--- config.mk ---
export PLATFORM = ihp-sg13g2
export DESIGN_NAME = cdf_builder
export DESIGN_NICKNAME = d
export VERILOG_FILES = /design/src/rtl/cdf_builder_pkg.sv /design/src/rtl/cdf_builder_accum.sv /design/src/rtl/cdf_builder.sv
export SDC_FILE = /design/constraint.sdc
export NUM_CORES = 1
export LEC_CHECK = 0
export ABC_CLOCK_PERIOD_IN_PS = 3100
export BUFFER_PORTS_ARGS = -buffer_cell sg13g2_buf_2
export CORE_ASPECT_RATIO = 0.75
export CORE_MARGIN = 25
export CORE_UTILIZATION = 48
export DETAILED_ROUTE_END_ITERATION = 7
export PLACE_DENSITY = 0.69
export REMOVE_ABC_BUFFERS = 1
export SYNTH_ARGS = -nofsm -noshare
export SYNTH_HDL_FRONTEND = slang
export SYNTH_SLANG_ARGS = --single-unit
export TNS_END_PERCENT = 20
--- constraint.sdc ---
create_clock -name clk -period 3.1 [get_ports clk]
set_clock_uncertainty 0.15 [all_clocks]
set_input_delay 0.465 -clock clk [delete_from_list [all_inputs] [get_ports clk]]
set_output_delay 0.465 -clock clk [all_outputs]
set_load 0.05 [all_outputs]
--- src/rtl/cdf_builder_pkg.sv ---
// rtl/cdf_builder_pkg.sv - shared defaults and FSM encoding for the CDF builder
//
// Purpose: default sizing for the histogram/CDF memories and the 2-bit FSM
// state encoding, which the divider-side controller also uses for status muxing.
package cdf_builder_pkg;

  localparam int CDF_BINS   = 256;
  localparam int CDF_ADDR_W = 8;
  localparam int CDF_DATA_W = 32;
  localparam int CDF_SIZE   = 1600;

  typedef enum logic [1:0] {
    ST_IDLE  = 2'd0,
    ST_READ  = 2'd1,
    ST_DRAIN = 2'd2,
    ST_DONE  = 2'd3
  } cdf_state_e;

endpackage

--- src/rtl/cdf_builder_accum.sv ---
// rtl/cdf_builder_accum.sv - running-sum accumulator, cdf_min capture and CDF write port
//
// Purpose: adds each returned histogram word into the running sum and emits
// the sum as a registered CDF memory write one cycle after the data arrives.
// Ports:
//   clk, reset            clock, asynchronous active-low reset
//   clr                   clears sum, overflow and cdf_min state (accepted start)
//   in_valid, in_addr     delayed read strobe/address matching hist_data
//   hist_data             histogram word for in_addr
//   cdf_wr_en/addr/data   registered CDF memory write port
//   cdf_min, cdf_min_valid first non-zero cumulative value
//   acc, overflow         running sum and sticky carry-out flag
module cdf_accum
  import cdf_builder_pkg::*;
#(
  parameter int ADDR_W = CDF_ADDR_W,
  parameter int DATA_W = CDF_DATA_W
) (
  input  logic              clk,
  input  logic              reset,
  input  logic              clr,
  input  logic              in_valid,
  input  logic [ADDR_W-1:0] in_addr,
  input  logic [DATA_W-1:0] hist_data,
  output logic              cdf_wr_en,
  output logic [ADDR_W-1:0] cdf_addr,
  output logic [DATA_W-1:0] cdf_data,
  output logic [DATA_W-1:0] cdf_min,
  output logic              cdf_min_valid,
  output logic [DATA_W-1:0] acc,
  output logic              overflow
);

  // One extra bit catches the carry out of the unsigned sum.
  logic [DATA_W:0] sum;
  assign sum = {1'b0, acc} + {1'b0, hist_data};

  always_ff @(posedge clk or negedge reset) begin
    if (!reset) begin
      cdf_wr_en     <= 1'b0;
      cdf_addr      <= '0;
      cdf_data      <= '0;
      cdf_min       <= '0;
      cdf_min_valid <= 1'b0;
      acc           <= '0;
      overflow      <= 1'b0;
    end else begin
      cdf_wr_en <= in_valid;
      if (clr) begin
        acc           <= '0;
        overflow      <= 1'b0;
        cdf_min       <= '0;
        cdf_min_valid <= 1'b0;
      end else if (in_valid) begin
        acc      <= sum[DATA_W-1:0];
        overflow <= overflow | sum[DATA_W];
        cdf_addr <= in_addr;
        cdf_data <= sum[DATA_W-1:0];
        if (!cdf_min_valid && (sum[DATA_W-1:0] != '0)) begin
          cdf_min       <= sum[DATA_W-1:0];
          cdf_min_valid <= 1'b1;
        end
      end
    end
  end

endmodule

--- src/rtl/cdf_builder.sv ---
// rtl/cdf_builder.sv - reads the histogram and writes its cumulative sum to CDF memory
//
// Purpose: sequences one read per cycle over all bins, feeds the returned data
// to cdf_accum, and checks the final total against the expected pixel count.
// Ports:
//   clk, reset                 clock, asynchronous active-low reset
//   start                      build request, honoured only in IDLE
//   hist_rd_en/addr/data       histogram memory read port (1-cycle read latency)
//   cdf_wr_en/addr/data        CDF memory write port
//   cdf_min, cdf_min_valid     first non-zero CDF value
//   busy, done, total_err      status; total_err held until the next start
module cdf_builder
  import cdf_builder_pkg::*;
#(
  parameter int BINS   = CDF_BINS,
  parameter int ADDR_W = CDF_ADDR_W,
  parameter int DATA_W = CDF_DATA_W,
  parameter int SIZE   = CDF_SIZE
) (
  input  logic              clk,
  input  logic              reset,
  input  logic              start,
  output logic              hist_rd_en,
  output logic [ADDR_W-1:0] hist_addr,
  input  logic [DATA_W-1:0] hist_data,
  output logic              cdf_wr_en,
  output logic [ADDR_W-1:0] cdf_addr,
  output logic [DATA_W-1:0] cdf_data,
  output logic [DATA_W-1:0] cdf_min,
  output logic              cdf_min_valid,
  output logic              busy,
  output logic              done,
  output logic              total_err
);

  cdf_state_e        state, state_nxt;
  logic [ADDR_W-1:0] rd_addr;
  logic              rd_v_d;
  logic [ADDR_W-1:0] rd_addr_d;
  logic [DATA_W-1:0] acc;
  logic              overflow;
  logic              accept;
  logic              last_rd;
  logic              last_wr;

  assign accept  = (state == ST_IDLE) && start;
  assign last_rd = (rd_addr == ADDR_W'(BINS - 1));
  assign last_wr = cdf_wr_en && (cdf_addr == ADDR_W'(BINS - 1));

  assign hist_rd_en = (state == ST_READ);
  assign hist_addr  = rd_addr;
  assign busy       = (state == ST_READ) || (state == ST_DRAIN);
  assign done       = (state == ST_DONE);

  always_ff @(posedge clk or negedge reset) begin
    if (!reset) begin
      state     <= ST_IDLE;
      rd_addr   <= '0;
      rd_v_d    <= 1'b0;
      rd_addr_d <= '0;
      total_err <= 1'b0;
    end else begin
      state  <= state_nxt;
      // Delay the read strobe/address to line up with hist_data.
      rd_v_d <= hist_rd_en;
      if (hist_rd_en) rd_addr_d <= rd_addr;
      // The counter stops on the last bin so hist_addr holds it afterwards.
      if (accept) rd_addr <= '0;
      else if (hist_rd_en && !last_rd) rd_addr <= rd_addr + ADDR_W'(1);
      // The last write is on the bus in the final DRAIN cycle, so acc is final here.
      if (accept) total_err <= 1'b0;
      else if ((state == ST_DRAIN) && last_wr)
        total_err <= overflow || (acc != DATA_W'(SIZE));
    end
  end

  always_comb begin
    state_nxt = state;
    case (state)
      ST_IDLE:  if (start) state_nxt = ST_READ;
      ST_READ:  if (last_rd) state_nxt = ST_DRAIN;
      ST_DRAIN: if (last_wr) state_nxt = ST_DONE;
      ST_DONE:  state_nxt = ST_IDLE;
      default:  state_nxt = ST_IDLE;
    endcase
  end

  cdf_accum #(
    .ADDR_W(ADDR_W),
    .DATA_W(DATA_W)
  ) u_accum (
    .clk          (clk),
    .reset        (reset),
    .clr          (accept),
    .in_valid     (rd_v_d),
    .in_addr      (rd_addr_d),
    .hist_data    (hist_data),
    .cdf_wr_en    (cdf_wr_en),
    .cdf_addr     (cdf_addr),
    .cdf_data     (cdf_data),
    .cdf_min      (cdf_min),
    .cdf_min_valid(cdf_min_valid),
    .acc          (acc),
    .overflow     (overflow)
  );

endmodule

--- ihp-sg13g2_excerpts/config.mk ---
# Some lines of ihp-sg13g2/config.mk
# A value set with ?= is a default, which the design's own settings replace.
export DONT_USE_CELLS += \
sg13g2_lgcp_1 \
sg13g2_sighold \
sg13g2_slgcp_1 \
sg13g2_dfrbp_2
export MIN_ROUTING_LAYER    ?= Metal2
export MAX_ROUTING_LAYER    ?= Metal5
--- ihp-sg13g2_excerpts/tech.lef ---
# Some lines of ihp-sg13g2/lef/sg13g2_tech.lef
LAYER Metal1
  TYPE ROUTING ;
  DIRECTION HORIZONTAL ;
  PITCH 0.42 ;
  WIDTH 0.16 ;
END Metal1
LAYER Metal2
  TYPE ROUTING ;
  DIRECTION VERTICAL ;
  PITCH 0.48 ;
  WIDTH 0.20 ;
END Metal2
LAYER Metal3
  TYPE ROUTING ;
  DIRECTION HORIZONTAL ;
  PITCH 0.42 ;
  WIDTH 0.20 ;
END Metal3
LAYER Metal4
  TYPE ROUTING ;
  DIRECTION VERTICAL ;
  PITCH 0.48 ;
  WIDTH 0.20 ;
END Metal4
LAYER Metal5
  TYPE ROUTING ;
  DIRECTION HORIZONTAL ;
  PITCH 0.42 ;
  WIDTH 0.20 ;
END Metal5
# Some lines of ihp-sg13g2/lef/sg13g2_stdcell.lef
SITE CoreSite
  CLASS CORE ;
  SIZE 0.48 BY 3.78 ;
END CoreSite
--- ihp-sg13g2_excerpts/setRC.tcl ---
# Some lines of ihp-sg13g2/setRC.tcl
# kohm/um and pF/um, for estimates until the routed wires are extracted.
set_layer_rc -layer Metal2 -resistance 2.53519E-03 -capacitance 1.69121E-04
set_layer_rc -layer Metal3 -resistance 1.54329E-03 -capacitance 1.82832E-04
set_layer_rc -layer Metal4 -resistance 6.31424E-04 -capacitance 1.66454E-04
set_layer_rc -layer Metal5 -resistance 6.84051E-04 -capacitance 8.57431E-05
set_wire_rc -signal -resistance 2.07259E-03 -capacitance 1.73072E-04
set_wire_rc -clock -resistance 2.48603E-03 -capacitance 1.44812E-04
--- ihp-sg13g2_excerpts/cells.lib ---
/* An excerpt, not the whole library; the values are those that the flow read. It holds, for a
   selection of cell families, the type with the most instances after synthesis of run 1. It also
   covers part of the worst setup path after synthesis of run 1. Delay tables are given for some
   arcs of that path, cut to the rows and columns near its slews and loads. Of an arc's conditions,
   only those that set its delay on the path are kept. The other tables are samples, cut to their
   first index points. Other cells, attributes and tables are omitted. */
/* ihp-sg13g2/lib/sg13g2_stdcell_typ_1p20V_25C.lib */
library (sg13g2_stdcell_typ_1p20V_25C) {
  delay_model : table_lookup;
  capacitive_load_unit (1,pf);
  leakage_power_unit : "1pW";
  time_unit : "1ns";
  voltage_unit : "1V";
  nom_temperature : 25;
  nom_voltage : 1.2;
  operating_conditions (sg13g2_stdcell_typ_1p20V_25C) {
    process : 1;
    temperature : 25;
    voltage : 1.2;
  }
  lu_table_template (TIMING_DELAY_7x7ds1) {
    variable_1 : input_net_transition;
    variable_2 : total_output_net_capacitance;
  }
  power_lut_template (passive_POWER_7x1ds1) {
    variable_1 : input_transition_time;
  }
  cell (sg13g2_a221oi_1) {
    area : 14.5152;
    pin (Y) {
      direction : "output";
      function : "!((A1*A2)+(B1*B2)+C1)";
      timing () {
        related_pin : "B2";
        timing_sense : negative_unate;
        timing_type : combinational;
        when : "(A1 * !A2 * B1 * !C1)";
        cell_rise (TIMING_DELAY_7x7ds1) {
          index_1 ("0.0186, 0.0966");
          index_2 ("0.001, 0.0234");
          values ( \
            "0.107336, 0.3069", \
            "0.136267, 0.33759" \
          );
        }
      }
    }
    pin (A1) {
      direction : "input";
      capacitance : 0.00296655;
    }
    pin (A2) {
      direction : "input";
      capacitance : 0.00300247;
    }
    pin (B1) {
      direction : "input";
      capacitance : 0.00292453;
    }
    pin (B2) {
      direction : "input";
      capacitance : 0.00302059;
    }
    pin (C1) {
      direction : "input";
      capacitance : 0.0028559;
    }
  }
  cell (sg13g2_and4_1) {
    area : 14.5152;
    pin (X) {
      direction : "output";
      function : "(A*B*C*D)";
      timing () {
        related_pin : "C";
        timing_sense : positive_unate;
        timing_type : combinational;
        cell_rise (TIMING_DELAY_7x7ds1) {
          index_1 ("0.0186, 0.0966, 0.174");
          index_2 ("0.001, 0.0234, 0.039");
          values ( \
            "0.135677, 0.218892, 0.264012", \
            "0.163985, 0.247489, 0.292928", \
            "0.185561, 0.270213, 0.315775" \
          );
        }
      }
    }
    pin (A) {
      direction : "input";
      capacitance : 0.00236977;
    }
    pin (B) {
      direction : "input";
      capacitance : 0.00249579;
    }
    pin (C) {
      direction : "input";
      capacitance : 0.00249119;
    }
    pin (D) {
      direction : "input";
      capacitance : 0.00249915;
    }
  }
  cell (sg13g2_buf_16) {
    area : 45.36;
    pin (X) {
      direction : "output";
      function : "A";
      timing () {
        related_pin : "A";
        timing_sense : positive_unate;
        timing_type : combinational;
        cell_rise (TIMING_DELAY_7x7ds1) {
          index_1 ("0.0186, 0.0966");
          index_2 ("0.001, 0.3744");
          values ( \
            "0.0559696, 0.129942", \
            "0.09361, 0.168776" \
          );
        }
      }
    }
    pin (A) {
      direction : "input";
      capacitance : 0.0170499;
    }
  }
  cell (sg13g2_dfrbpq_1) {
    area : 48.9888;
    cell_leakage_power : 510.516;
    pin (Q) {
      direction : "output";
      function : "IQ";
    }
    pin (CLK) {
      direction : "input";
      capacitance : 0.00276968;
      internal_power () {
        rise_power (passive_POWER_7x1ds1) {
          index_1 ("0.0186, 0.0966");
          values ( \
            "0.0110468, 0.0106605" \
          );
        }
      }
    }
    pin (D) {
      direction : "input";
      capacitance : 0.00141962;
    }
    pin (RESET_B) {
      direction : "input";
      capacitance : 0.00508666;
    }
    ff (IQ,IQN) {
      clear : "RESET_B'";
      clocked_on : "CLK";
      next_state : "D";
    }
  }
  cell (sg13g2_nand2_1) {
    area : 7.2576;
    cell_leakage_power : 81.2456;
    pin (Y) {
      direction : "output";
      function : "!(A*B)";
    }
    pin (A) {
      direction : "input";
      capacitance : 0.00288593;
    }
    pin (B) {
      direction : "input";
      capacitance : 0.00297812;
    }
  }
  cell (sg13g2_nor2_1) {
    area : 7.2576;
    cell_leakage_power : 82.9235;
    pin (Y) {
      direction : "output";
      function : "!(A+B)";
    }
    pin (A) {
      direction : "input";
      capacitance : 0.00304068;
    }
    pin (B) {
      direction : "input";
      capacitance : 0.00291906;
    }
  }
  cell (sg13g2_o21ai_1) {
    area : 9.072;
    cell_leakage_power : 126.64;
    pin (Y) {
      direction : "output";
      function : "!((A1+A2)*B1)";
    }
    pin (A1) {
      direction : "input";
      capacitance : 0.00337155;
    }
    pin (A2) {
      direction : "input";
      capacitance : 0.0033406;
    }
    pin (B1) {
      direction : "input";
      capacitance : 0.00320963;
    }
  }
  cell (sg13g2_or4_1) {
    area : 14.5152;
    pin (X) {
      direction : "output";
      function : "(A+B+C+D)";
      timing () {
        related_pin : "A";
        timing_sense : positive_unate;
        timing_type : combinational;
        cell_fall (TIMING_DELAY_7x7ds1) {
          index_1 ("0.0186, 0.0966");
          index_2 ("0.001, 0.0234");
          values ( \
            "0.186325, 0.273292", \
            "0.21251, 0.299456" \
          );
        }
      }
    }
    pin (A) {
      direction : "input";
      capacitance : 0.00258785;
    }
    pin (B) {
      direction : "input";
      capacitance : 0.00249715;
    }
    pin (C) {
      direction : "input";
      capacitance : 0.00246439;
    }
    pin (D) {
      direction : "input";
      capacitance : 0.00238229;
    }
  }
  cell (sg13g2_xnor2_1) {
    area : 14.5152;
    pin (Y) {
      direction : "output";
      function : "!(A^B)";
      timing () {
        related_pin : "A";
        timing_sense : positive_unate;
        timing_type : combinational;
        when : "B";
        cell_fall (TIMING_DELAY_7x7ds1) {
          index_1 ("0.0966, 0.174");
          index_2 ("0.001, 0.0234");
          values ( \
            "0.106734, 0.203694", \
            "0.130174, 0.227612" \
          );
        }
      }
    }
    pin (A) {
      direction : "input";
      capacitance : 0.00562179;
    }
    pin (B) {
      direction : "input";
      capacitance : 0.00508831;
    }
  }
}
Word-level counts from Yosys, hierarchy flattened
Index checks and enable logic that the tools add are counted.
{"block": "totals", "reg_bits": 127, "output_inout_bits": 86, "word_cells": 61}
{"block": "op_classes", "n_addsub": 2, "eq_ne": 9, "mux": 18, "n_bitwise": 2, "reduce_logical": 18}
{"op": "$mux W32", "count": 5}
{"op": "$add A32 B32 Y33", "count": 1}
{"op": "$ne A32 B11 Y1 const B", "count": 1}
{"op": "$reduce_bool A32 Y1", "count": 1}
{"op": "$eq A8 B8 Y1 const B", "count": 2}
{"op": "$mux W8", "count": 2}
{"op": "$add A8 B1 Y8 const B", "count": 1}
{"op": "$pmux W2 S4", "count": 1}
{"op": "$reduce_bool A2 Y1", "count": 4}
{"op": "$mux W1", "count": 7}
{"op": "$mux W2", "count": 3}
{"op": "$logic_and A1 B1 Y1", "count": 5}
{"op": "$eq A2 B2 Y1 const B", "count": 2}
{"op": "$ne A2 B2 Y1 const B", "count": 2}
{"op": "$reduce_and A2 Y1", "count": 2}
{"op": "$reduce_and A3 Y1", "count": 1}
{"op": "$eq A2 B1 Y1 const B", "count": 1}
{"op": "$logic_not A1 Y1", "count": 2}
{"op": "$logic_not A2 Y1", "count": 1}
{"op": "$logic_or A1 B1 Y1", "count": 2}
{"op": "$ne A2 B1 Y1 const B", "count": 1}
{"op": "$not A1 Y1", "count": 1}
{"op": "$or A1 B1 Y1", "count": 1}

Logic depth before layout (Yosys ltp)
Gate-level depths: netlist of run 1.
{"block": "logic_depth", "depth_word": 6, "mapped_depth": 18, "ltp_nobuf": 12}

Hierarchy
Synthesis of run 1 repeated with hierarchy kept, for this count alone.
{"block": "hier_totals", "hier_cells": 888, "hier_area_um2": 13881.6}
{"module": "cdf_accum", "n_inst": 1, "cells_per_inst": 795, "area_each_um2": 12114.4, "seq_area_each_um2": 5241.8}
{"module": "cdf_builder", "n_inst": 1, "cells_per_inst": 93, "area_each_um2": 1767.2, "seq_area_each_um2": 979.8}

Worst setup path after synthesis of run 1
Ideal clock, no wire load.
{"block": "synth_path", "path_kind": "input port to flip-flop", "start": "input port hist_data[1]", "end": "register u_accum.cdf_min[0]", "setup_ps": 122, "arrival_time_ps": 2560, "required_time_ps": 2828, "setup_slack_ps": 268, "path_stages": 16, "n_path_buf": 4, "path_cell_list": "buf_2 > or2_1 > a221oi_1 > a22oi_1 > buf_1 > a221oi_1 > a221oi_1 > xnor2_1 > or4_1 > or4_1 > nor3_1 > and4_1 > buf_8 > buf_16 > nand4_1 > nand3_1"}
{"block": "synth_between", "elab_chain_cells": 5}
{"item": "from (decl)", "line_no": "cdf_builder.sv:25", "rtl": "input logic [DATA_W-1:0] hist_data,"}
{"item": "$add A32 B32 Y33", "line_no": "cdf_builder_accum.sv:36", "rtl": "assign sum = {1'b0, acc} + {1'b0, hist_data};"}
{"item": "$reduce_bool A32 Y1", "line_no": "cdf_builder_accum.sv:59", "rtl": "if (!cdf_min_valid && (sum[DATA_W-1:0] != '0)) begin"}
{"item": "$logic_and A1 B1 Y1", "line_no": "cdf_builder_accum.sv:59"}
{"item": "$reduce_bool A2 Y1 (no source line)"}
{"item": "$reduce_and A2 Y1 (no source line)"}
{"item": "to (signal assigned)", "line_no": "cdf_builder_accum.sv:60", "rtl": "cdf_min <= sum[DATA_W-1:0];"}
{"item": "to (decl)", "line_no": "cdf_builder_accum.sv:28", "rtl": "output logic [DATA_W-1:0] cdf_min,"}
Every way passes these cells.
A chain may end at the register's enable or synchronous reset.

Worst setup path in the final report of run 1
{"block": "layout_path", "start": "register u_accum.acc[0]", "end": "register u_accum.cdf_min[23]"}
{"block": "layout_between", "elab_chain_cells": 5, "elab_cells_between_ends": 8}
{"item": "from (decl)", "line_no": "cdf_builder_accum.sv:30", "rtl": "output logic [DATA_W-1:0] acc,"}
{"item": "from (signal assigned)", "line_no": "cdf_builder_accum.sv:55", "rtl": "acc <= sum[DATA_W-1:0];"}
{"item": "$add A32 B32 Y33 (*)", "line_no": "cdf_builder_accum.sv:36"}
{"item": "$reduce_bool A32 Y1", "line_no": "cdf_builder_accum.sv:59"}
{"item": "$logic_and A1 B1 Y1", "line_no": "cdf_builder_accum.sv:59"}
{"item": "$reduce_bool A2 Y1 (no source line)"}
{"item": "$reduce_and A2 Y1 (no source line)"}
Mark *: on every way between the ends. The rest lies on a longest branch, timed or not. The select of a mux whose other input is x is not followed.

Use of the excerpt's cells after synthesis of run 1
{"cell": "dfrbpq_1", "count": 127, "total_area_um2": 6221.6}
{"cell": "nand2_1", "count": 94, "total_area_um2": 682.2}
{"cell": "nor2_1", "count": 87, "total_area_um2": 631.4}
{"cell": "o21ai_1", "count": 79, "total_area_um2": 716.7}
{"cell": "xnor2_1", "count": 42, "total_area_um2": 609.6}
{"cell": "a221oi_1", "count": 30, "total_area_um2": 435.5}
{"cell": "or4_1", "count": 6, "total_area_um2": 87.1}
{"cell": "and4_1", "count": 5, "total_area_um2": 72.6}
{"cell": "buf_16", "count": 4, "total_area_um2": 181.4}
{"cell": "types not in the excerpt (26)", "count": 570, "total_area_um2": 5974.4}
{"cell": "total", "count": 1044, "total_area_um2": 15612.5}

Slew, load and delay along the worst setup path after synthesis of run 1
Ideal clock, no wire load.
{"block": "synth_launch", "path_kind": "input port to flip-flop", "input_arrival_ns": 0.4650}
{"cell": "buf_2", "arc": "A -> X", "edges": "fall -> fall", "input_slew_ns": 0.0000, "fanout": 6, "load_pF": 0.0222, "arc_delay_ns": 0.0807}
{"cell": "or2_1", "arc": "A -> X", "edges": "fall -> fall", "input_slew_ns": 0.0459, "fanout": 1, "load_pF": 0.0030, "arc_delay_ns": 0.1087}
{"cell": "a221oi_1", "arc": "B2 -> Y", "edges": "fall -> rise", "input_slew_ns": 0.0282, "fanout": 3, "load_pF": 0.0092, "arc_delay_ns": 0.1845}
{"cell": "a22oi_1", "arc": "A2 -> Y", "edges": "rise -> fall", "input_slew_ns": 0.1837, "fanout": 1, "load_pF": 0.0022, "arc_delay_ns": 0.1073}
{"cell": "buf_1", "arc": "A -> X", "edges": "fall -> fall", "input_slew_ns": 0.0619, "fanout": 8, "load_pF": 0.0253, "arc_delay_ns": 0.1311}
{"cell": "a221oi_1", "arc": "B2 -> Y", "edges": "fall -> rise", "input_slew_ns": 0.0857, "fanout": 3, "load_pF": 0.0090, "arc_delay_ns": 0.2043}
{"cell": "a221oi_1", "arc": "A1 -> Y", "edges": "rise -> fall", "input_slew_ns": 0.1827, "fanout": 2, "load_pF": 0.0106, "arc_delay_ns": 0.1662}
{"cell": "xnor2_1", "arc": "A -> Y", "edges": "fall -> fall", "input_slew_ns": 0.1332, "fanout": 3, "load_pF": 0.0083, "arc_delay_ns": 0.1493}
{"cell": "or4_1", "arc": "A -> X", "edges": "fall -> fall", "input_slew_ns": 0.0859, "fanout": 1, "load_pF": 0.0023, "arc_delay_ns": 0.2139}
{"cell": "or4_1", "arc": "D -> X", "edges": "fall -> fall", "input_slew_ns": 0.0398, "fanout": 1, "load_pF": 0.0028, "arc_delay_ns": 0.1548}
{"cell": "nor3_1", "arc": "C -> Y", "edges": "fall -> rise", "input_slew_ns": 0.0416, "fanout": 1, "load_pF": 0.0025, "arc_delay_ns": 0.0762}
{"cell": "and4_1", "arc": "C -> X", "edges": "rise -> rise", "input_slew_ns": 0.0781, "fanout": 1, "load_pF": 0.0087, "arc_delay_ns": 0.1860}
{"cell": "buf_8", "arc": "A -> X", "edges": "rise -> rise", "input_slew_ns": 0.0618, "fanout": 4, "load_pF": 0.0551, "arc_delay_ns": 0.0982}
{"cell": "buf_16", "arc": "A -> X", "edges": "rise -> rise", "input_slew_ns": 0.0422, "fanout": 10, "load_pF": 0.0343, "arc_delay_ns": 0.0740}
{"cell": "nand4_1", "arc": "D -> Y", "edges": "rise -> fall", "input_slew_ns": 0.0236, "fanout": 1, "load_pF": 0.0029, "arc_delay_ns": 0.0998}
{"cell": "nand3_1", "arc": "B -> Y", "edges": "fall -> rise", "input_slew_ns": 0.1036, "fanout": 1, "load_pF": 0.0014, "arc_delay_ns": 0.0599}
{"block": "synth_capture", "arrival_time_ns": 2.5596, "required_time_ns": 2.8277, "setup_slack_ns": 0.2681}

==> results by group, run 1 <==
Outcome
  – Status: finished with violations
  – Failing checks: max-fanout violations

Final layout
  – Ant. Diodes: 0
  – Commonest cells after routing, fill and taps aside: buf_1, buf_2, dfrbpq_1, nand2_1, nand3_1
  – Layout area overhead: 16.29%
  – Fillers: between 1500 and 2000
  – Fin cells: about 1200
  – Commonest non-fill, non-tap cell in the layout: buf_1
  – # nets final: roughly 1300
  – Share of layout cells above drive strength 1: 0.1542

Synthesis
  – Ys Warns: 1
  – Syn Inst Count: 1044
  – Syn_area_per_cell: between 10 and 15 sq um
  – Yosys cell types: 35
  – Register area share after synthesis: 0.3985
  – Mapped cell area: between 0.015 and 0.02 sq mm
  – #FFs+latches synth: 127
  – Synth Flop Type: dfrbpq_1

Worst setup path
  – Crit path DAT: roughly 3.0 ns
  – Worst path required time: 3.19 ns
  – Worst setup EP type: flop
  – Crit start category: flop
  – CP max FO: 8
  – Critical path class: reg -> reg

Floorplanning
  – CORE AREA: roughly 0.031 sq mm
  – Ports: roughly 120
  – Die Footprint: around 0.053 sq mm
  – Rows: 40
  – Initial core utilization: 0.4980
  – N_taps: 0
  – Die W: around 260 microns
  – Chip height: between 200 and 250 microns

Placement
  – Placed Cells: ~1200
  – Post-Place Worst Slack: -0.06257 ns
  – Placer's final routability congestion estimate: between 0.5 and 0.6
  – Post-DP HPWL: a little under 30000 microns
  – I/O Buffers: 120

Global route
  – First-pass GRT wire length: 56940 microns
  – Vias in the first global route: approximately 8300
  – Initial antenna violation count: 0
  – Gr ovfl total: 0
  – Largest net degree at the start of global routing: 17
  – All-Layer GR Usage: 0.09256

Routing
  – Antenna Nets Post-Route: 0
  – DR iter-0 viols: ~450
  – Via count: 8134
  – Drt drc: 0
  – Wire length per cell: roughly 30 microns
  – Vias per cell: 6.533
  – Initial DRT Pass Iterations: 4
  – Overall routed net length: roughly 38000 microns

Job
  – Max cap viols: 0

Clocking
  – CTS Buffer Depth: 3
  – Clock latency on the worst-skew pair: approximately 0.37 ns
  – CTS clk-pin slew, worst paths: 0.02 ns
  – CTS sink cnt: 127
  – Post-CTS Hold Buffers: 0
  – Cts bufs inserted: around 50
  – Htree depth: 5
  – CTS tree: built
  – Root Driver: buf_8

Timing
  – Worst slew margin: 0.8323
  – Final worst setup slack: 0.2291 ns
  – Final period util: 0.9261
  – Max-fanout violation count: 1
  – Hold Fails Final Rpt: 0
  – Final max-slew violation count: 0
  – Worst Max-Slew Pin Slew: ~0.42 ns
  – Final setup fails: 0
  – Tmin final: 2.871 ns
  – FMAX: approximately 350 MHz

Power
  – Pleak: approximately 940 nW
  – Peak supply drop: between 0.008 and 0.009 V
  – PwrDens: roughly 500 mW/mm^2

Hold path
  – Hold Crit Class: reg -> reg
## layer usage
| layer | GRT usage | wire (microns) |
|---|---|---|
| Metal2 | 0.2044 | 17620 |
| Metal3 | 0.1679 | 18590 |
| Metal4 | 0.0005750 | 1134 |
| Metal5 | 0.0001969 | 163 |
## cell usage after synthesis (5+ instances only)
master	number	area (sq um)
nand3_1	88	798.3
a22oi_1	11	119.3
nor2b_1	10	90.72
nor3_1	26	235.9
buf_4	14	203.2
and2_1	28	254.0
and4_1	5	72.58
xor2_1	44	638.7
or4_1	6	87.09
nand2_1	94	682.2
nand3b_1	5	63.50
o21ai_1	79	716.7
or3_1	8	101.6
mux2_1	26	471.7
a21oi_1	33	299.4
dfrbpq_1	127	6222
buf_1	78	566.1
and3_1	9	114.3
xnor2_1	42	609.6
inv_1	24	130.6
nand2b_1	23	208.7
or2_1	26	235.9
nand4_1	47	511.7
a21o_1	23	292.1
buf_8	8	188.7
buf_2	10	90.72
nor4_1	21	228.6
a221oi_1	30	435.5
nor2_1	87	631.4
## flip-flops by register name, indices dropped and copies added (netlist names)
| register | flops |
|---|---|
| hist_addr | 8 |
| rd_addr_d | 8 |
| rd_v_d | 1 |
| state | 2 |
| total_err | 1 |
| u_accum.acc | 32 |
| u_accum.cdf_addr | 8 |
| u_accum.cdf_data | 32 |
| u_accum.cdf_min | 32 |
| u_accum.cdf_min_valid | 1 |
| u_accum.cdf_wr_en | 1 |
| u_accum.overflow | 1 |
## kinds of logic after synthesis
kind of cell	count (synthesis)	synth area share
mux	26	0.03022
simple gates	488	0.2821
buf+inv	139	0.08809
flops	127	0.3985
compound gates	178	0.1212
xor+xnor	86	0.07996
## per-stage QoR
step                total power [mW]  setup TNS (ns)    util  cell area, sq um  hold slack [ns]
floorplan                      5.504          -7.140       -             14370           0.1126
global placement               6.759               0  0.5296             16600           0.1211
detailed placement             6.790          -1.294  0.5296             16600           0.1254
CTS                            8.957               0  0.5777             18110           0.1328
global route                   9.477        -0.03170  0.5791             18160           0.1474
finish                         9.005               0  0.5791             18160           0.1275
## what timing repair did
action | 4_1_cts | 5_1_grt
resized for setup | 0 | 1
endpoints found under the setup margin | 0 | 30
setup buffers | 0 | 4
## layout make-up
cell class	count	area (sq um)	area share
Multi-Input combinational cell	778	8027	0.4421
Sequential cell	127	6222	0.3427
Timing Repair Buffer	266	2268	0.1249
Clock buffer	49	1504	0.08284
Inverter	24	130.6	0.007195
Clock inverter	1	5.443	0.0002998
## power by group
part           switching, mW  total [mW]  internal (mW)
Combinational           2.19        3.65           1.46
Sequential             0.314        3.21           2.89
Clock                  0.616        2.14           1.53
## final timing paths
| check | to | from | slack, ns | depth (start not counted) |
|---|---|---|---|---|
| worst max-delay path | u_accum.cdf_min[23] | u_accum.acc[0] | 0.23 | 16 |
| worst min-delay path | u_accum.cdf_data[11] | u_accum.cdf_data[11] | 0.13 | 2 |
| worst max register to register | u_accum.cdf_min[23] | u_accum.acc[0] | 0.23 | 16 |
| worst min register to register | u_accum.cdf_data[11] | u_accum.cdf_data[11] | 0.13 | 2 |
| max in group asynchronous | u_accum.acc[27] | reset | 1.91 | 4 |
| min in group asynchronous | rd_addr_d[6] | reset | 0.22 | 1 |
## critical path, cell delays in order, from the launching register on
cell,delay (ns)
dfrbpq_1,0.24
and2_2,0.15
a221oi_1,0.25
a221oi_1,0.18
nor4_2,0.25
buf_1,0.13
buf_1,0.08
o21ai_1,0.09
nand2_1,0.12
xor2_1,0.12
or4_1,0.22
nor3_1,0.13
and4_1,0.23
buf_2,0.12
buf_8,0.09
nand4_1,0.12
nand3_1,0.07
No activity file was read; power rests on OpenSTA's default activity.
==> run 2: changes to the inputs <==
CORE_UTILIZATION = 45   (was 48)
PLACE_DENSITY = 0.65   (was 0.69)
==> run 2 against run 1 <==
Compared with the run above: the flow still finishes with violations (max-fanout violations); count of clock-buffer cells in the layout unchanged; wire length increased by 0.87%; utilization decreased by 4.0 points; register-to-register slack got worse by 0.02 ns; sequential power about the same; worst hold slack improved by 0.00092 ns; total power increased by 1.9%; sequential cell count unchanged; die area increased by 5.2%; global-route usage decreased by 0.45 points; combinational power increased by 5%; largest power group unchanged; highest routed layer unchanged.
==> results by group, run 2 (synthesis results as in run 1) <==
Outcome
  – Status: finished with violations
  – Failing checks: max-fanout violations

Clocking
  – CTS tree: built
  – Cts bufs inserted: slightly below 50
  – Post-CTS Hold Buffers: 0
  – CTS Buffer Depth: 3
  – CTS sink cnt: 127
  – Htree depth: 5
  – Root Driver: buf_8
  – CTS clk-pin slew, worst paths: about 0.02 ns
  – Clock latency on the worst-skew pair: approximately 0.38 ns

Placement
  – Placer's final routability congestion estimate: approximately 0.53
  – Post-Place Worst Slack: -0.1125 ns
  – Placed inst area: 0.01679 sq mm
  – Placed Cells: about 1200
  – Post-DP HPWL: between 30000 and 40000 microns
  – I/O Buffers: 120

Power
  – Sequential power share: 0.350
  – Peak supply drop: 0.01177 V
  – Pleak: between 1000 and 1500 nW
  – Switching share of total power: 0.3442
  – P_int: 6.016 mW
  – Comb power frac: 0.417
  – Total power: ~9 mW
  – PwrDens: about 500 mW/mm^2
  – Switch Pwr: between 3 and 4 mW
  – Clk pwr share: 0.233

Final layout
  – Register area: between 0.006 and 0.007 sq mm
  – Commonest cells after routing, fill and taps aside: buf_1, buf_2, dfrbpq_1, nand2_1, nand3_1
  – # nets final: roughly 1300
  – Ant. Diodes: 0
  – Fillers: 1991
  – Layout area overhead: 17.58%
  – Share of layout cells above drive strength 1: 0.1598
  – Fin cells: between 1000 and 1500
  – Util after Layout: 0.5389
  – Area of the multi-input gates: 0.008034 sq mm
  – Final instance area: 0.01836 sq mm
  – Commonest non-fill, non-tap cell in the layout: buf_1
  – Largest regs: u_accum.acc (32), u_accum.cdf_data (32), u_accum.cdf_min (32)

Worst setup path
  – Worst setup EP type: flop
  – CP max FO: 7
  – Crit start category: flop
  – Critical path class: reg -> reg
  – Worst path required time: around 3.2 ns
  – Crit path DAT: ~3.0 ns

Global route
  – Initial antenna violation count: 0
  – Vias in the first global route: ~8300
  – All-Layer GR Usage: 0.08804
  – First-pass GRT wire length: 57180 microns
  – Gr ovfl total: 0
  – Largest net degree at the start of global routing: 17

Timing
  – Hold Fails Final Rpt: 0
  – Worst Max-Slew Pin Slew: about 0.46 ns
  – Hold slack: 0.1284 ns
  – Final max-slew violation count: 0
  – Worst slew margin: 0.8151
  – Final period util: 0.9326
  – Final setup fails: 0
  – Setup TNS: 0 ns
  – FMAX: about 350 MHz
  – RSZ-0062 raised after global routing: false
  – Tmin final: 2.891 ns
  – Max-fanout violation count: 1
  – Final worst setup slack: between 0.2 and 0.25 ns

Routing
  – Via count: ~8000
  – Wire length per cell: roughly 30 microns
  – Antenna Nets Post-Route: 0
  – Vias per cell: approximately 6.4
  – Initial DRT Pass Iterations: 5
  – Overall routed net length: between 30000 and 40000 microns
  – DR iter-0 viols: 476
  – Drt drc: 0

Floorplanning
  – Initial core utilization: 0.4583
  – Rows: 42
  – CORE AREA: 0.03406 sq mm
  – Chip height: approximately 210 microns
  – Die W: 265.1 microns
  – Die Footprint: 0.05601 sq mm
  – N_taps: 0
  – Ports: about 120

Job
  – Max cap viols: 0

Hold path
  – Hold Crit Class: reg -> reg
[run 2: changes by cell type in the layout (fill, tap and decap cells not counted), sizes merged]
cell  delta
buf     +13
[run 2: worst paths after layout]
check	from	to	slack (ns)	cells after the start
max in group asynchronous	reset	u_accum.cdf_data[18]	1.82	4
min in group asynchronous	reset	rd_v_d	0.19	1
max reg2reg	u_accum.acc[0]	u_accum.cdf_min[18]	0.21	17
min reg2reg	u_accum.cdf_data[3]	u_accum.cdf_data[3]	0.13	2
min	u_accum.cdf_data[3]	u_accum.cdf_data[3]	0.13	2
max	u_accum.acc[0]	u_accum.cdf_min[18]	0.21	17
[run 2: repair_timing]
action,CTS,global route
setup buffers,0,5
endpoints found under the setup margin,0,33
gates resized for setup,0,5
[run 2: layout make-up]
type / instances / area share
clock buffers: 49 / 0.08193
repair buffers: 279 / 0.1339
clock inverters: 1 / 0.0002965
flip-flops and latches: 127 / 0.3391
inverters: 24 / 0.007116
multi-input cells: 778 / 0.4376
[run 2: routing by layer]
layer | vias up | wire, microns | global-route usage
Metal5 | - | 5 | 0
Metal1 | 4155 | - | -
Metal2 | 3754 | 18350 | 0.1968
Metal4 | 2 | 942 | 0
Metal3 | 187 | 18540 | 0.1582
[run 2: power groups by stage]
stage	clock network, mW	logic (mW)	registers, mW
floorplan	0	1.92	3.58
global placement	0	3.71	3.21
detailed placement	0	3.75	3.22
CTS	2.16	3.77	3.21
global route	2.23	4.16	3.27
finish	2.14	3.83	3.21
[run 2: worst max-delay path, stage by stage, from the launching register on]
cell and delay, ns:
dfrbpq_1 0.25, and2_2 0.17, a221oi_1 0.08, buf_2 0.11
a221oi_1 0.18, nor4_2 0.08, buf_2 0.11, o21ai_1 0.25
buf_1 0.17, and4_1 0.17, nor4_1 0.06, or4_1 0.21
nor3_1 0.11, and4_1 0.23, buf_1 0.10, buf_4 0.11
nand4_1 0.12, nand3_1 0.06
==> run 3: changes to the inputs <==
ABC_CLOCK_PERIOD_IN_PS = 3450   (was 3100)
CELL_PAD_IN_SITES_DETAIL_PLACEMENT = 2   (was default)
CELL_PAD_IN_SITES_GLOBAL_PLACEMENT = 2   (was default)
CORE_UTILIZATION = 41   (was 45)
PLACE_DENSITY = default   (was 0.65)
PLACE_DENSITY_LB_ADDON = 0.1   (was default)
clock period = 3.45 ns   (was 3.1 ns; I/O delays follow)
==> run 3 against run 2 <==
Compared with the run above: the flow still finishes with violations (max-fanout violations); utilization shrank 5.5 points; register-to-register slack hardly changed; sequential cell count unchanged; fmax is 11% lower; final cell count down 1.8%; combinational power down 12%; critical path type unchanged; critical endpoint is now u_accum.cdf_min[24]; largest cell class unchanged.
==> results by group, run 3 (synthesis results as in run 1) <==
Final layout
  – Share of layout cells above drive strength 1: 0.1538
  – Fillers: ~2400
  – Ant. Diodes: 0
  – Commonest cells after routing, fill and taps aside: dfrbpq_1, buf_2, buf_1, nand2_1, nand3_1
  – Layout area overhead: 15.69%
  – Register area: around 0.0062 sq mm
  – # nets final: 1271
  – Area of the multi-input gates: 0.008016 sq mm
  – Largest regs: u_accum.acc (32), u_accum.cdf_data (32), u_accum.cdf_min (32)

Worst setup path
  – Worst setup EP type: flop
  – Crit start category: flop
  – Worst path required time: 3.54 ns
  – CP max FO: 6
  – R2R Path Start: u_accum.acc[4]
  – Worst Setup SP: u_accum.acc[4]
  – Critical path class: reg -> reg
  – Crit path DAT: around 3.3 ns

Floorplanning
  – Initial core utilization: 0.4179
  – Die W: approximately 280 microns
  – Chip height: 219 microns
  – N_taps: 0
  – CORE AREA: 0.03736 sq mm
  – Ports: 121
  – Rows: 44
  – Die Footprint: around 0.06 sq mm

Power
  – Peak supply drop: roughly 0.011 V
  – Total power: between 8 and 9 mW
  – Pleak: between 1000 and 1500 nW
  – PwrDens: around 450 mW/mm^2

Global route
  – Largest net degree at the start of global routing: 17
  – Gr ovfl total: 0
  – Vias in the first global route: roughly 8900
  – All-Layer GR Usage: 0.09588
  – Initial antenna violation count: 0
  – First-pass GRT wire length: 67230 microns

Timing
  – Final period util: 0.9406
  – Hold Fails Final Rpt: 0
  – Final max-slew violation count: 0
  – Max-fanout violation count: 1
  – Worst slew margin: 0.8408
  – Worst Max-Slew Pin Slew: between 0.3 and 0.4 ns
  – Final setup fails: 0
  – Tmin final: ~3.2 ns
  – FMAX: about 300 MHz
  – Hold slack: between 0.1 and 0.15 ns

Clocking
  – Post-CTS Hold Buffers: 0
  – Root Driver: buf_8
  – CTS clk-pin slew, worst paths: about 0.03 ns
  – Clock latency on the worst-skew pair: a little under 0.4 ns
  – CTS tree: built
  – Htree depth: 5
  – CTS sink cnt: approximately 130
  – CTS Buffer Depth: 3
  – Cts bufs inserted: around 50

Routing
  – Via count: between 8000 and 9000
  – Initial DRT Pass Iterations: 4
  – Metal2 WL: roughly 23000 microns
  – Antenna Nets Post-Route: 0
  – Metal4 routed WL: ~360 microns
  – Wire length per cell: around 36 microns
  – Drt drc: 0
  – Overall routed net length: ~44000 microns
  – DR iter-0 viols: between 300 and 400
  – Vias per cell: about 6.6
  – Metal3 wire length: about 21000 microns

Hold path
  – Hold Crit Start: u_accum.cdf_data[31]
  – Hold Crit Class: reg -> reg

Job
  – Max cap viols: 0

Placement
  – Placer's final routability congestion estimate: ~0.52
  – I/O Buffers: 120
  – Post-DP HPWL: roughly 35000 microns

Outcome
  – Status: finished with violations
  – Failing checks: max-fanout violations
[run 3: cell types whose count changed in the layout (fill, tap and decap cells not counted), moves of 2 or more]
| cell | change |
|---|---|
| buf_1 | -17 |
| dfrbpq_1 | +2 |
| buf_8 | -2 |
| dfrbpq_2 | -2 |
| buf_16 | -2 |
| buf_2 | -3 |
[run 3: path summary, 6_finish.rpt]
kind / end / slack [ns] / depth (start not counted)
setup / recovery: u_accum.cdf_min[24] / 0.20 / 16
hold / removal: u_accum.cdf_data[31] / 0.13 / 2
setup reg to reg: u_accum.cdf_min[24] / 0.20 / 16
hold reg to reg: u_accum.cdf_data[31] / 0.13 / 2
max in group asynchronous: u_accum.acc[18] / 2.03 / 4
min in group asynchronous: u_accum.cdf_addr[2] / 0.24 / 1
[run 3: critical path, cell delays in order, from the launching register on]
cell and delay (ns):
dfrbpq_1 0.27, a21o_1 0.16, a221oi_1 0.10, o21ai_1 0.36, a221oi_1 0.18, buf_2 0.13, a221oi_1 0.32, buf_2 0.19
and4_1 0.16, nor4_1 0.07, or4_1 0.22, nor3_1 0.14, and4_1 0.24, buf_2 0.13, buf_8 0.09, nand4_1 0.13
nand3_1 0.07
[run 3: repair_timing]
| item | in CTS | in global routing |
|---|---|---|
| resized for setup | 0 | 0 |
| setup endpoints to repair | 0 | 29 |
| setup buffers | 0 | 9 |
[run 3: layer usage]
metal / track usage / vias up / share of wire
Metal1: - / 4118 / -
Metal2: 0.2271 / 3956 / 0.52
Metal3: 0.1629 / 73 / 0.47
Metal4: 0 / 2 / 0.0081
Metal5: 0 / - / 0.00038
[run 3: layout make-up]
cell class              count  area share
multi-input cells         778      0.4438
repair buffers            256      0.1209
inverters                  24    0.007233
flip-flops and latches    127      0.3444
clock buffers              49     0.08327
clock inverters             1   0.0003014
[run 3: through the flow]
| stage | setup slack (ns) | std cells | util | TNS [ns] | cell area (sq um) |
|---|---|---|---|---|---|
| after floorplan | 0.07572 | 929 | - | 0 | 14370 |
| after global placement | 0.07465 | 1176 | 0.4411 | 0 | 16480 |
| after detailed placement | -0.1895 | 1176 | 0.4411 | -4.330 | 16480 |
| after CTS | 0.1221 | 1226 | 0.4815 | 0 | 17990 |
| after global routing | -0.05823 | 1235 | 0.4834 | -0.08648 | 18060 |
| final | 0.2048 | 1235 | 0.4834 | 0 | 18060 |
[run 3: where the power goes]
group,switching (mW),internal (mW),total [mW]
combinational,2.08,1.28,3.36
sequential,0.287,2.60,2.89
clock,0.597,1.37,1.97
total,2.96,5.25,8.22
